$ cat config.mk
export PLATFORM = asap7
export DESIGN_NAME = sensor_report_scheduler_flat
export DESIGN_NICKNAME = d
export VERILOG_FILES = /design/src/rtl/sensor_report_scheduler_if.sv /design/src/rtl/sensor_report_scheduler.sv /design/src/flat_wrapper.sv
export SDC_FILE = /design/constraint.sdc
export NUM_CORES = 1
export LEC_CHECK = 0
export BUFFER_PORTS_ARGS = -buffer_cell BUFx3_ASAP7_75t_R
export CORE_UTILIZATION = 55
export CORNER = WC
export CTS_CLUSTER_DIAMETER = 15
export DETAILED_ROUTE_END_ITERATION = 10
export GPL_ROUTABILITY_DRIVEN = 0
export HOLD_SLACK_MARGIN = 6.0
export PLACE_DENSITY = 0.88
export SYNTH_ARGS = -nofsm -noshare
export SYNTH_HDL_FRONTEND = slang
export SYNTH_SLANG_ARGS = --single-unit
export TNS_END_PERCENT = 1
$ cat constraint.sdc
# times in ps, capacitances in fF
create_clock -name CLOCK -period 610 [get_ports CLOCK]
set_input_delay 61 -clock CLOCK [delete_from_list [all_inputs] [get_ports CLOCK]]
set_output_delay 61 -clock CLOCK [all_outputs]
set_load 0.5 [all_outputs]
$ cat src/rtl/sensor_report_scheduler_if.sv
// Sensor scheduler bus bundle: sampling inputs, tx_busy, published report outputs.
// master = scheduler side (drives report outputs), slave = consumer/source side.
interface sensor_report_scheduler_if #(
    parameter int SPEED_SENSOR_WIDTH = 16,
    parameter int ADC_WIDTH          = 16
);
    logic                          ENABLE;
    logic [SPEED_SENSOR_WIDTH-1:0] SPEED_SENSOR_IN;
    logic [ADC_WIDTH-1:0]          ADC_IN;
    logic                          TX_BUSY;
    logic [SPEED_SENSOR_WIDTH-1:0] SPEED_SENSOR;
    logic [ADC_WIDTH-1:0]          ADC;
    logic                          SEND_PACKET;
    logic [15:0]                   REPORT_COUNT;
    logic                          OVERRUN;

    modport master (
        input  ENABLE, SPEED_SENSOR_IN, ADC_IN, TX_BUSY,
        output SPEED_SENSOR, ADC, SEND_PACKET, REPORT_COUNT, OVERRUN
    );

    modport slave (
        output ENABLE, SPEED_SENSOR_IN, ADC_IN, TX_BUSY,
        input  SPEED_SENSOR, ADC, SEND_PACKET, REPORT_COUNT, OVERRUN
    );
endinterface

$ cat src/rtl/sensor_report_scheduler.sv
// Periodic sensor sampler/averager that publishes reports and pulses SEND_PACKET.
// Ports: CLOCK, RESET (async, active-high), bus (master modport of
// sensor_report_scheduler_if: ENABLE, SPEED_SENSOR_IN, ADC_IN, TX_BUSY in;
// SPEED_SENSOR, ADC, SEND_PACKET, REPORT_COUNT, OVERRUN out).
// Option: define SENSOR_AVG_EN to average 2^AVG_LOG2 samples per report;
// undefined, every strobe publishes the raw sample taken on that strobe.
module sensor_report_scheduler #(
    parameter int SPEED_SENSOR_WIDTH = 16,
    parameter int ADC_WIDTH          = 16,
    parameter int SAMPLE_PERIOD      = 25000,
    parameter int AVG_LOG2           = 3
) (
    input logic                       CLOCK,
    input logic                       RESET,
    sensor_report_scheduler_if.master bus
);
`ifdef SENSOR_AVG_EN
    localparam int LG = AVG_LOG2;
`else
    // raw mode: one sample per report, averaging depth has no effect
    localparam int LG = AVG_LOG2 - AVG_LOG2;
`endif
    localparam int CW  = $clog2(SAMPLE_PERIOD);
    localparam int NW  = LG + 1;
    localparam int SAW = SPEED_SENSOR_WIDTH + LG;
    localparam int AAW = ADC_WIDTH + LG;
    localparam logic [CW-1:0] CNT_MAX  = CW'(SAMPLE_PERIOD - 1);
    localparam logic [NW-1:0] IDX_LAST = NW'((1 << LG) - 1);

    typedef enum logic [1:0] {IDLE, ACCUM, PUBLISH} state_t;

    state_t                        state;
    logic [CW-1:0]                 cnt;
    logic [NW-1:0]                 idx;
    logic [SAW-1:0]                speed_acc;
    logic [AAW-1:0]                adc_acc;
    logic [SPEED_SENSOR_WIDTH-1:0] speed_q;
    logic [ADC_WIDTH-1:0]          adc_q;
    logic                          send_q;
    logic [15:0]                   count_q;
    logic                          overrun_q;

    logic          strobe;
    logic [CW-1:0] cnt_next;

    assign strobe   = (cnt == CNT_MAX);
    assign cnt_next = strobe ? '0 : cnt + 1'b1;

    always_ff @(posedge CLOCK or posedge RESET) begin
        if (RESET) begin
            state     <= IDLE;
            cnt       <= '0;
            idx       <= '0;
            speed_acc <= '0;
            adc_acc   <= '0;
            speed_q   <= '0;
            adc_q     <= '0;
            send_q    <= 1'b0;
            count_q   <= '0;
            overrun_q <= 1'b0;
        end else begin
            send_q <= 1'b0;
            case (state)
                IDLE: begin
                    cnt       <= '0;
                    idx       <= '0;
                    speed_acc <= '0;
                    adc_acc   <= '0;
                    if (bus.ENABLE)
                        state <= ACCUM;
                end
                ACCUM: begin
                    if (!bus.ENABLE) begin
                        // partial sum is abandoned
                        state     <= IDLE;
                        cnt       <= '0;
                        idx       <= '0;
                        speed_acc <= '0;
                        adc_acc   <= '0;
                    end else begin
                        cnt <= cnt_next;
                        if (strobe) begin
`ifdef SENSOR_AVG_EN
                            speed_acc <= speed_acc + SAW'(bus.SPEED_SENSOR_IN);
                            adc_acc   <= adc_acc + AAW'(bus.ADC_IN);
`else
                            speed_acc <= bus.SPEED_SENSOR_IN;
                            adc_acc   <= bus.ADC_IN;
`endif
                            idx <= idx + 1'b1;
                            if (idx == IDX_LAST)
                                state <= PUBLISH;
                        end
                    end
                end
                PUBLISH: begin
                    if (!bus.TX_BUSY) begin
                        speed_q <= speed_acc[LG +: SPEED_SENSOR_WIDTH];
                        adc_q   <= adc_acc[LG +: ADC_WIDTH];
                        send_q  <= 1'b1;
                        count_q <= count_q + 16'd1;
                    end else begin
                        overrun_q <= 1'b1;
                    end
                    idx       <= '0;
                    speed_acc <= '0;
                    adc_acc   <= '0;
                    // sample cadence keeps running through the publish cycle
                    if (bus.ENABLE) begin
                        state <= ACCUM;
                        cnt   <= cnt_next;
                    end else begin
                        state <= IDLE;
                        cnt   <= '0;
                    end
                end
                default: state <= IDLE;
            endcase
        end
    end

    assign bus.SPEED_SENSOR = speed_q;
    assign bus.ADC          = adc_q;
    assign bus.SEND_PACKET  = send_q;
    assign bus.REPORT_COUNT = count_q;
    assign bus.OVERRUN      = overrun_q;
endmodule

$ cat src/flat_wrapper.sv
// flat-port wrapper written by rule: the top's interface ports become plain ports
module sensor_report_scheduler_flat 
#(
    parameter int SPEED_SENSOR_WIDTH = 16,
    parameter int ADC_WIDTH          = 16,
    parameter int SAMPLE_PERIOD      = 25000,
    parameter int AVG_LOG2           = 3
)
  (CLOCK, RESET, bus_ENABLE, bus_SPEED_SENSOR_IN, bus_ADC_IN, bus_TX_BUSY, bus_SPEED_SENSOR, bus_ADC, bus_SEND_PACKET, bus_REPORT_COUNT, bus_OVERRUN);
  sensor_report_scheduler_if #(.SPEED_SENSOR_WIDTH(SPEED_SENSOR_WIDTH), .ADC_WIDTH(ADC_WIDTH)) bus_i ();
  input logic CLOCK;
  input logic RESET;
  input wire logic [$bits(bus_i.ENABLE)-1:0] bus_ENABLE;
  input wire logic [$bits(bus_i.SPEED_SENSOR_IN)-1:0] bus_SPEED_SENSOR_IN;
  input wire logic [$bits(bus_i.ADC_IN)-1:0] bus_ADC_IN;
  input wire logic [$bits(bus_i.TX_BUSY)-1:0] bus_TX_BUSY;
  output wire logic [$bits(bus_i.SPEED_SENSOR)-1:0] bus_SPEED_SENSOR;
  output wire logic [$bits(bus_i.ADC)-1:0] bus_ADC;
  output wire logic [$bits(bus_i.SEND_PACKET)-1:0] bus_SEND_PACKET;
  output wire logic [$bits(bus_i.REPORT_COUNT)-1:0] bus_REPORT_COUNT;
  output wire logic [$bits(bus_i.OVERRUN)-1:0] bus_OVERRUN;
  assign bus_i.ENABLE = bus_ENABLE;
  assign bus_i.SPEED_SENSOR_IN = bus_SPEED_SENSOR_IN;
  assign bus_i.ADC_IN = bus_ADC_IN;
  assign bus_i.TX_BUSY = bus_TX_BUSY;
  assign bus_SPEED_SENSOR = bus_i.SPEED_SENSOR;
  assign bus_ADC = bus_i.ADC;
  assign bus_SEND_PACKET = bus_i.SEND_PACKET;
  assign bus_REPORT_COUNT = bus_i.REPORT_COUNT;
  assign bus_OVERRUN = bus_i.OVERRUN;
  sensor_report_scheduler #(.SPEED_SENSOR_WIDTH(SPEED_SENSOR_WIDTH), .ADC_WIDTH(ADC_WIDTH), .SAMPLE_PERIOD(SAMPLE_PERIOD), .AVG_LOG2(AVG_LOG2)) u_core (.CLOCK(CLOCK), .RESET(RESET), .bus(bus_i));
endmodule
### Yosys cells after proc, flatten, opt, wreduce, memory -nomap -nowiden

Index checks and enable logic that the tools add are counted.

| cells by class | value |
|---|---|
| add/subtract/negate cells | 3 |
| multiply operators | 0 |
| div/mod/pow operators | 0 |
| magnitude comparators | 0 |
| equal/unequal tests | 6 |
| shift-type cells | 0 |
| muxes and demuxes | 20 |
| bitwise gates (word level) | 1 |
| reductions and logical operators | 9 |

Operators by type and width:

| operator | count |
|---|---|
| 16-bit 2-to-1 mux | 4 |
| 16-bit one-hot mux with 2 select lines | 2 |
| 15-bit 2-to-1 mux | 2 |
| 15-bit one-hot mux with 2 select lines | 1 |
| 16-bit by 1-bit adder with 16-bit output (second input constant) | 1 |
| 15-bit by 1-bit adder with 15-bit output (second input constant) | 1 |
| 15-bit == test (second input constant) | 1 |
| 2-bit 2-to-1 mux | 4 |
| 2-bit one-hot mux with 3 select lines | 1 |
| 2-bit AND reduction | 3 |
| 1-bit 2-to-1 mux | 5 |
| 2-bit nonzero test | 2 |
| 2-bit OR reduction | 2 |
| 3-bit by 2-bit inequality test with 1-bit output (second input constant) | 1 |
| 3-bit inequality test (second input constant) | 1 |
| 3-bit AND reduction | 1 |
| 2-bit by 1-bit == test with 1-bit output (second input constant) | 1 |
| 2-bit == test (second input constant) | 1 |
| 2-bit logical NOT | 1 |
| 2-bit inequality test (second input constant) | 1 |
| 1-bit one-hot mux with 2 select lines | 1 |
| 1-bit adder (second input constant) | 1 |
| 1-bit NOT | 1 |

| storage, ports and cells | value |
|---|---|
| flip-flop bits (word level) | 100 |
| bits in latches | 0 |
| RAM bits | 0 |
| ROM bits | 0 |
| input port bits | 36 |
| output and inout bits | 50 |
| logic and storage cells | 49 |
| memories kept | 0 |

### Depth between registers and ports, before layout

Gate-level depths: netlist of run 1.

| depth | value |
|---|---|
| depth in word-level cells | 4 |
| mapped depth | 7 |

### Worst setup path after synthesis of run 1

Ideal clock, no wire load.

| path | value |
|---|---|
| path type | register to register |
| from | register u_core.cnt[8] |
| to | register u_core.cnt[10] |
| setup time | 10.9 ps |
| arrival time | 418.1 ps |
| data required time | 599.1 ps |
| path slack | 181.0 ps |
| cell stages (with the launch flop) | 7 |
| cell sequence | DFFASRHQNx1 > OR4x1 > OR4x1 > OA21x2 > BUFx6f > OA211x2 > BUFx3 |

| on the way | value |
|---|---|
| longest elaborated chain between the ends | 4 |

Ends and longest elaborated chain:

| item | RTL line | text |
|---|---|---|
| start, declared | sensor_report_scheduler.sv:33 | `logic [CW-1:0] cnt;` |
| start signal, assigned | sensor_report_scheduler.sv:81 | `cnt <= cnt_next;` |
| start signal, assigned | sensor_report_scheduler.sv:111 | `cnt <= cnt_next;` |
| 15-bit by 1-bit adder with 15-bit output or 15-bit == test (tied branches) | sensor_report_scheduler.sv:47, sensor_report_scheduler.sv:46 |  |
| 15-bit 2-to-1 mux (*) | sensor_report_scheduler.sv:47 | `assign cnt_next = strobe ? '0 : cnt + 1'b1;` |
| 15-bit 2-to-1 mux (*) | sensor_report_scheduler.sv:73, sensor_report_scheduler.sv:109 |  |
| 15-bit one-hot mux with 2 select lines (*) | sensor_report_scheduler.sv:63 | `case (state)` |

Mark *: on every way between the ends. The rest lies on a longest branch, timed or not.
A chain may end at the register's enable or synchronous reset.

### Final worst setup path of run 1

| path | value |
|---|---|
| from | register u_core.cnt[7] |
| to | register u_core.cnt[10] |

Same word-level chain as after synthesis.

==> results.cfg, run 1 <==
[timing]
clock.fmax_ghz = 2.00
fin_worst_skew_ps = 7.07
post-route-period-util_pct = 81.8
hold_viol = 0
setup-violations-final = 0
finalHoldWorstSlack_ps = 14.5
final_number_of_max_transition_violations = 0
slew_headroom_pct = 28.3
worst-slew-pin-transition_ps = 229
rsz0062_at_grt = false
final_period_minus_worst_setup_slack_ps = 499
setup_tns_ps = 0

[drt]
route.detailed.drc = 0
via_count = 5364
ant_nets = 0
postRouteWirelength_um = 1450
post_drt_via_cell_ratio = 7.03
drt_first_pass_iters = 5
drt_iter0_markers = 131
wl_per_cell_um = 1.90

[critical_path]
cp.buffers_inverters = 1
path_cells = OR4x1 > OR4x1 > BUFx2 > OA21x2 > OA211x2
worst_ep_arrival_time_ps = 590
critical_path_s_most_frequent_cell = OR4x1_ASAP7_75t_R
timing.setup.critical_path_class = reg2reg
cp_slowest_stage_delay_ps = 135
critical_path.startpoint_type = flip-flop
reg2reg_depth = 5
timing.critical_path.required_ps = 701
slowest_stage = DFFASRHQNx1_ASAP7_75t_R
cp.depth = 5
worstSetupEndpointType = flip-flop
largest_fanout_of_any_net_on_the_critical_path = 34
timing.critical_path.max_delay_family = compound AO/OA/AOI/OAI gates

[power]
power_per_cell_area_mw_per_mm2 = 2150
vdd_drop_max_mv = 1.19
total_leakage_power_nw = 963

[clocking]
cts_num_sinks = 100
htree_levels = 3
worst_skew_pair.late_latency_ps = 96
cts_buffer_depth = 2
tritoncts = done
cts-buffers-inserted = 9
clock_tree_root_driver_cell = BUFx4_ASAP7_75t_R
clk_pin_slew_worst_paths_ps = 42

[final_layout]
post_route_cells_drive_above_1_share_pct = 35.3
layout_common_cells = 100 x DFFASRHQNx1_ASAP7_75t_R, 100 x TIEHIx1_ASAP7_75t_R, 91 x INVx1_ASAP7_75t_R
insertedDiodeCount = 0
finish.net_count = 710
postLayoutCellArea_um2 = 88.8
synthToLayoutAreaGrowth_pct = 19.1

[placed_design]
buffer_ports.inserted = 85
placed_area_um2 = 86.2
hpwl_reported_at_the_end_of_detailed_placement_um = 1040

[yosys]
syn_avg_cell_area_um2 = 0.149
xor_xnor_portion_of_the_synthesized_cell_area_pct = 4.30
ys_seq_area_share_pct = 50.8
synth_compound_area_share_pct = 20.4
synth_largest_area_cell = DFFASRHQNx1_ASAP7_75t_R
synthCells = 500
ys_seq_elements = 100
synth_top_area_share_pct = 50.8
number_of_warnings_printed_during_yosys_synthesis = 1
yosys-top-cells-area = DFFASRHQNx1_ASAP7_75t_R 51%, OA211x2_ASAP7_75t_R 6.6%, AO221x1_ASAP7_75t_R 6.3%, INVx1_ASAP7_75t_R 5.4%, OA21x2_ASAP7_75t_R 5.3%
syn-cell-area_um2 = 74.6
yosysUniqueCellTypes = 27
synth_comb_area_leader = compound AO/OA/AOI/OAI gates
simple_logic_cell_fraction_of_the_synthesized_area_pct = 14.4
synth-adder-area-share_pct = 0

[die]
area_enclosed_by_the_die_boundary_um2 = 186
fp.coreArea_um2 = 132
die_width_um = 13.6
die_h_um = 13.6
io-pin-count = 86
std_cell_rows = 42
initial_utilization_pct = 56.6

[global_route]
grt_util_all_layers_pct = 9.78
grt_first_pass_wirelength_um = 2340
gr-usage-m3_pct = 20.5
use_m4_pct = 2.49
first_global_vias = 5043
grt_busiest_layer = M2
groute.layer.m2.usage_pct = 21.6
maximum_number_of_pins_on_one_net_before_global_route_repair = 58
global_route.overflow_total = 0

[worst_hold_path]
hold-path-cell-count = 3
holdCritPathClass = in2reg

[outcome]
run_status = completed

[job]
max-cap-violations = 0
## final cells by class
class	instances	area, µm²
Clock buffer	13	1.31
Clock inverter	3	0.262
Fill cell	598	42.8
Inverter	92	4.07
Multi-Input combinational cell	263	29.2
Sequential cell	100	37.9
Tap cell	84	2.45
Tie cell	100	4.37
Timing Repair Buffer	108	9.24
## per-stage QoR
step                power (mW)  std cells  worst slack, ps  utilization, %
floorplan                0.107        599             80.3               -
global placement         0.113        732              129            65.4
detailed placement       0.114        732              121            65.4
CTS                      0.191        763              115            67.5
global route             0.197        763              103            67.5
finish                   0.191        763              111            67.5
## per-layer routing
metal / routed length [µm] / vias to the layer above
M1: - / 1943
M2: 455 / 2908
M3: 741 / 438
M4: 182 / 75
M5: 68 / 0
M6: 0 / 0
M7: 0 / -
## state kept, by name, summed over array words and instances, names as in the netlist
register                 cells
u_core.adc_acc              16
u_core.bus.ADC              16
u_core.bus.OVERRUN           1
u_core.bus.REPORT_COUNT     16
u_core.bus.SEND_PACKET       1
u_core.bus.SPEED_SENSOR     16
u_core.cnt                  15
u_core.idx                   1
u_core.speed_acc            16
u_core.state                 2
## worst min-delay path: cells and delay by family
family	cells	cell delay (ps)
buffers and inverters	1	21
and+or+nand+nor	1	20
AOI/OAI and AO/OA	1	35
## cell usage after synthesis, drive strengths merged
| library cell | instances |
|---|---|
| OR4 | 13 |
| INV | 92 |
| AO221 | 32 |
| XNOR2 | 18 |
| AND4 | 3 |
| OA21 | 39 |
| OR5 | 4 |
| NAND2 | 36 |
| TIEHI | 1 |
| AO21 | 1 |
| OAI21 | 9 |
| OR2 | 7 |
| AND3 | 24 |
| XOR2 | 2 |
| NOR3 | 1 |
| DFFASRHQN | 100 |
| AND5 | 4 |
| NOR2 | 7 |
| OR3 | 13 |
| OA211 | 42 |
| AND2 | 5 |
| OA31 | 1 |
| BUF | 44 |
| AOI211 | 1 |
| OA22 | 1 |
## worst paths after layout
kind,endpoint,start,slack (ps)
worst max-delay path,u_core.cnt[10],u_core.cnt[7],111
worst min-delay path,u_core.adc_acc[10],bus_ADC_IN[10],15
worst max register to register,u_core.cnt[10],u_core.cnt[7],111
worst min register to register,u_core.bus.OVERRUN,u_core.bus.OVERRUN,82
max in group asynchronous,u_core.speed_acc[1],RESET,414
min in group asynchronous,u_core.bus.ADC[0],RESET,21
## repair_timing
action / CTS / global route
resized for setup: 0 / 0
endpoints found under the hold margin: 25 / 0
setup buffers: 0 / 0
hold buffers: 15 / 0
## where the power goes
part	leakage [nW]	total, mW	switching [mW]	internal [mW]
clock network	25.2	0.0788	0.0479	0.0308
registers	194	0.0913	0.00142	0.0897
logic	744	0.0210	0.0114	0.00883
total	963	0.191	0.0608	0.129
## cells by family after synthesis
group	Yosys count
compound gates	126
xor+xnor	20
buf+inv	136
flops	100
other cells	1
simple gates	117
(Power assumes the default switching activity.)
==> inputs of run 2 (changes only) <==
CORE_UTILIZATION = 52   (was 55)
PLACE_DENSITY = 0.87   (was 0.88)
clock period = 400 ps   (was 610 ps; I/O delays follow)
==> results.cfg, run 2 (synthesized netlist as in run 1, its figures left out) <==
[global_route]
use_m4_pct = 2.19
first_global_vias = 5318
grt_first_pass_wirelength_um = 2460
groute.layer.m2.usage_pct = 20.8
gr-usage-m3_pct = 20.3
grt_util_all_layers_pct = 9.66
global_route.overflow_total = 0
grt_busiest_layer = M2
maximum_number_of_pins_on_one_net_before_global_route_repair = 40

[critical_path]
cp_slowest_stage_delay_ps = 113
timing.critical_path.required_ps = 490
critical_path.startpoint_type = flip-flop
slowest_stage = DFFASRHQNx1_ASAP7_75t_R
critical_path.reg2reg.startpoint = u_core.cnt[2]
worstSetupEndpointType = flip-flop
critical_path_s_most_frequent_cell = OR4x1_ASAP7_75t_R
timing.setup.critical_path_class = reg2reg
reg2reg_depth = 5
largest_fanout_of_any_net_on_the_critical_path = 23
worst_ep_arrival_time_ps = 500
path_cells = OR4x1 > OR4x1 > BUFx6f > OA211x2 > AO221x1
timing.critical_path.max_delay_family = simple AND/OR/NAND/NOR gates
crit_reg_reg_endpoint = u_core.speed_acc[12]
cp.buffers_inverters = 1
r2r_setup_slack_ps = -10

[drt]
drt_first_pass_iters = 4
drt_iter0_markers = 191
route.detailed.drc = 0
ant_nets = 0
postRouteWirelength_um = 1520
wl_per_cell_um = 1.81
via_count = 5675
post_drt_via_cell_ratio = 6.75

[final_layout]
layout_common_cells = 100 x DFFASRHQNx1_ASAP7_75t_R, 100 x TIEHIx1_ASAP7_75t_R, 90 x INVx1_ASAP7_75t_R
post_route_cells_drive_above_1_share_pct = 41.8
final_cell_count_no_fill = 841
utilization_pct = 67.1
finish.net_count = 785
synthToLayoutAreaGrowth_pct = 27.5
insertedDiodeCount = 0
filler_cell_count = 668

[worst_hold_path]
holdCritPathClass = in2reg
hold_start = bus_SPEED_SENSOR_IN[5]
min_delay_worst_endpoint = u_core.speed_acc[5]
hold-path-cell-count = 4

[timing]
final_period_minus_worst_setup_slack_ps = 410
fin_worst_skew_ps = 7.19
post-route-period-util_pct = 103
slew_headroom_pct = 57.5
setup_tns_ps = -180
fin_ws_ps = -10.4
rsz0062_at_grt = true
final_number_of_max_transition_violations = 0
worst-slew-pin-transition_ps = 136
setup-violations-final = 35
hold_viol = 0
clock.fmax_ghz = 2.44

[power]
power_frac_comb_pct = 12.7
vdd_drop_max_mv = 1.43
p_switching_mw = 0.0949
power.share.sequential_pct = 45.4
design_power_total_mw = 0.305
power.share.switching_pct = 31.1
total_leakage_power_nw = 1090
power.internal_mw = 0.209
power_per_cell_area_mw_per_mm2 = 3210
clkPwrFrac_pct = 42.0

[die]
std_cell_rows = 44
area_enclosed_by_the_die_boundary_um2 = 195
initial_utilization_pct = 52.6
fp.coreArea_um2 = 142
io-pin-count = 86
die_h_um = 14.0
die_width_um = 14.0

[clocking]
cts_buffer_depth = 2
clk_pin_slew_worst_paths_ps = 43
tritoncts = done
cts-buffers-inserted = 9
htree_levels = 3
cts_num_sinks = 100
worst_skew_pair.late_latency_ps = 96
clock_tree_root_driver_cell = BUFx4_ASAP7_75t_R

[placed_design]
buffer_ports.inserted = 85
dpl_ws_ps = -9.06
dp.cells = 773
hpwl_reported_at_the_end_of_detailed_placement_um = 1080

[outcome]
run_status = finished with violations
violations_in_the_final_reports = negative setup slack

[job]
max-cap-violations = 0
[run 2: cell count changes in the layout (fill, tap and decap cells not counted), moves of 2 or more]
cell / change
BUFx2_ASAP7_75t_R: +62
BUFx3_ASAP7_75t_R: +3
BUFx6f_ASAP7_75t_R: +6
BUFx8_ASAP7_75t_R: +2
[run 2: cell type report]
class                      count  area [µm²]  share of cell area (%)
clock buffer                  12        1.44                    1.52
clock inverter                 3       0.248                   0.261
tie                          100        4.37                    4.60
inverter                      92        4.08                    4.29
multi-input combinational    264        29.3                    30.8
tap                           88        2.57                    2.70
sequential                   100        37.9                    39.9
timing repair buffer         182        15.1                    15.9
[run 2: stage by stage]
| stage | cell area [µm²] | hold WS [ps] |
|---|---|---|
| global route | 95.1 | 13.9 |
| global placement | 89.4 | 73.5 |
| finish | 95.1 | 18.1 |
| CTS | 95.1 | 16.6 |
| detailed placement | 89.4 | 77.0 |
| floorplan | 78.9 | 44.4 |
[run 2: power by group through the flow]
stage                     registers (mW)  clock network, mW  logic (mW)
after floorplan                    0.143                  0      0.0190
after global routing               0.138              0.134      0.0408
final                              0.138              0.128      0.0386
after CTS                          0.138              0.128      0.0381
after detailed placement           0.143                  0      0.0315
after global placement             0.143                  0      0.0310
[run 2: metal layers]
metal / up-vias / routed length (µm) / share of wire (%)
M1: 2095 / - / -
M5: 0 / 75 / 4.9
M6: 0 / 0 / 0
M3: 440 / 790 / 52
M4: 73 / 164 / 11
M7: - / 0 / 0
M2: 3067 / 488 / 32
[run 2: worst register-to-register path, stage delays in order (launching register included)]
cell	delay [ps]
DFFASRHQNx1_ASAP7_75t_R	113
OR4x1_ASAP7_75t_R	64
OR4x1_ASAP7_75t_R	73
BUFx6f_ASAP7_75t_R	44
OA211x2_ASAP7_75t_R	61
AO221x1_ASAP7_75t_R	50
[run 2: worst max path at each step]
stage / startpoint / slack [ps] / end / cells after the start
floorplan: u_core.cnt[8] / -29 / u_core.cnt[10] / 6
global placement: u_core.bus.REPORT_COUNT[4] / -4 / u_core.bus.REPORT_COUNT[9] / 4
detailed placement: u_core.bus.REPORT_COUNT[3] / -9 / u_core.bus.REPORT_COUNT[9] / 4
CTS: u_core.cnt[2] / -3 / u_core.adc_acc[14] / 5
global route: u_core.cnt[2] / -17 / u_core.adc_acc[13] / 5
finish: u_core.cnt[2] / -10 / u_core.speed_acc[12] / 5
[run 2: timing repair]
item / in CTS / in global routing
endpoints found under the setup margin: 43 / 36
endpoints found under the hold margin: 71 / 0
gates resized for setup: 4 / 0
hold buffers: 50 / 0
cloned: 1 / 0
setup buffers: 2 / 0
pin swaps: 1 / 0
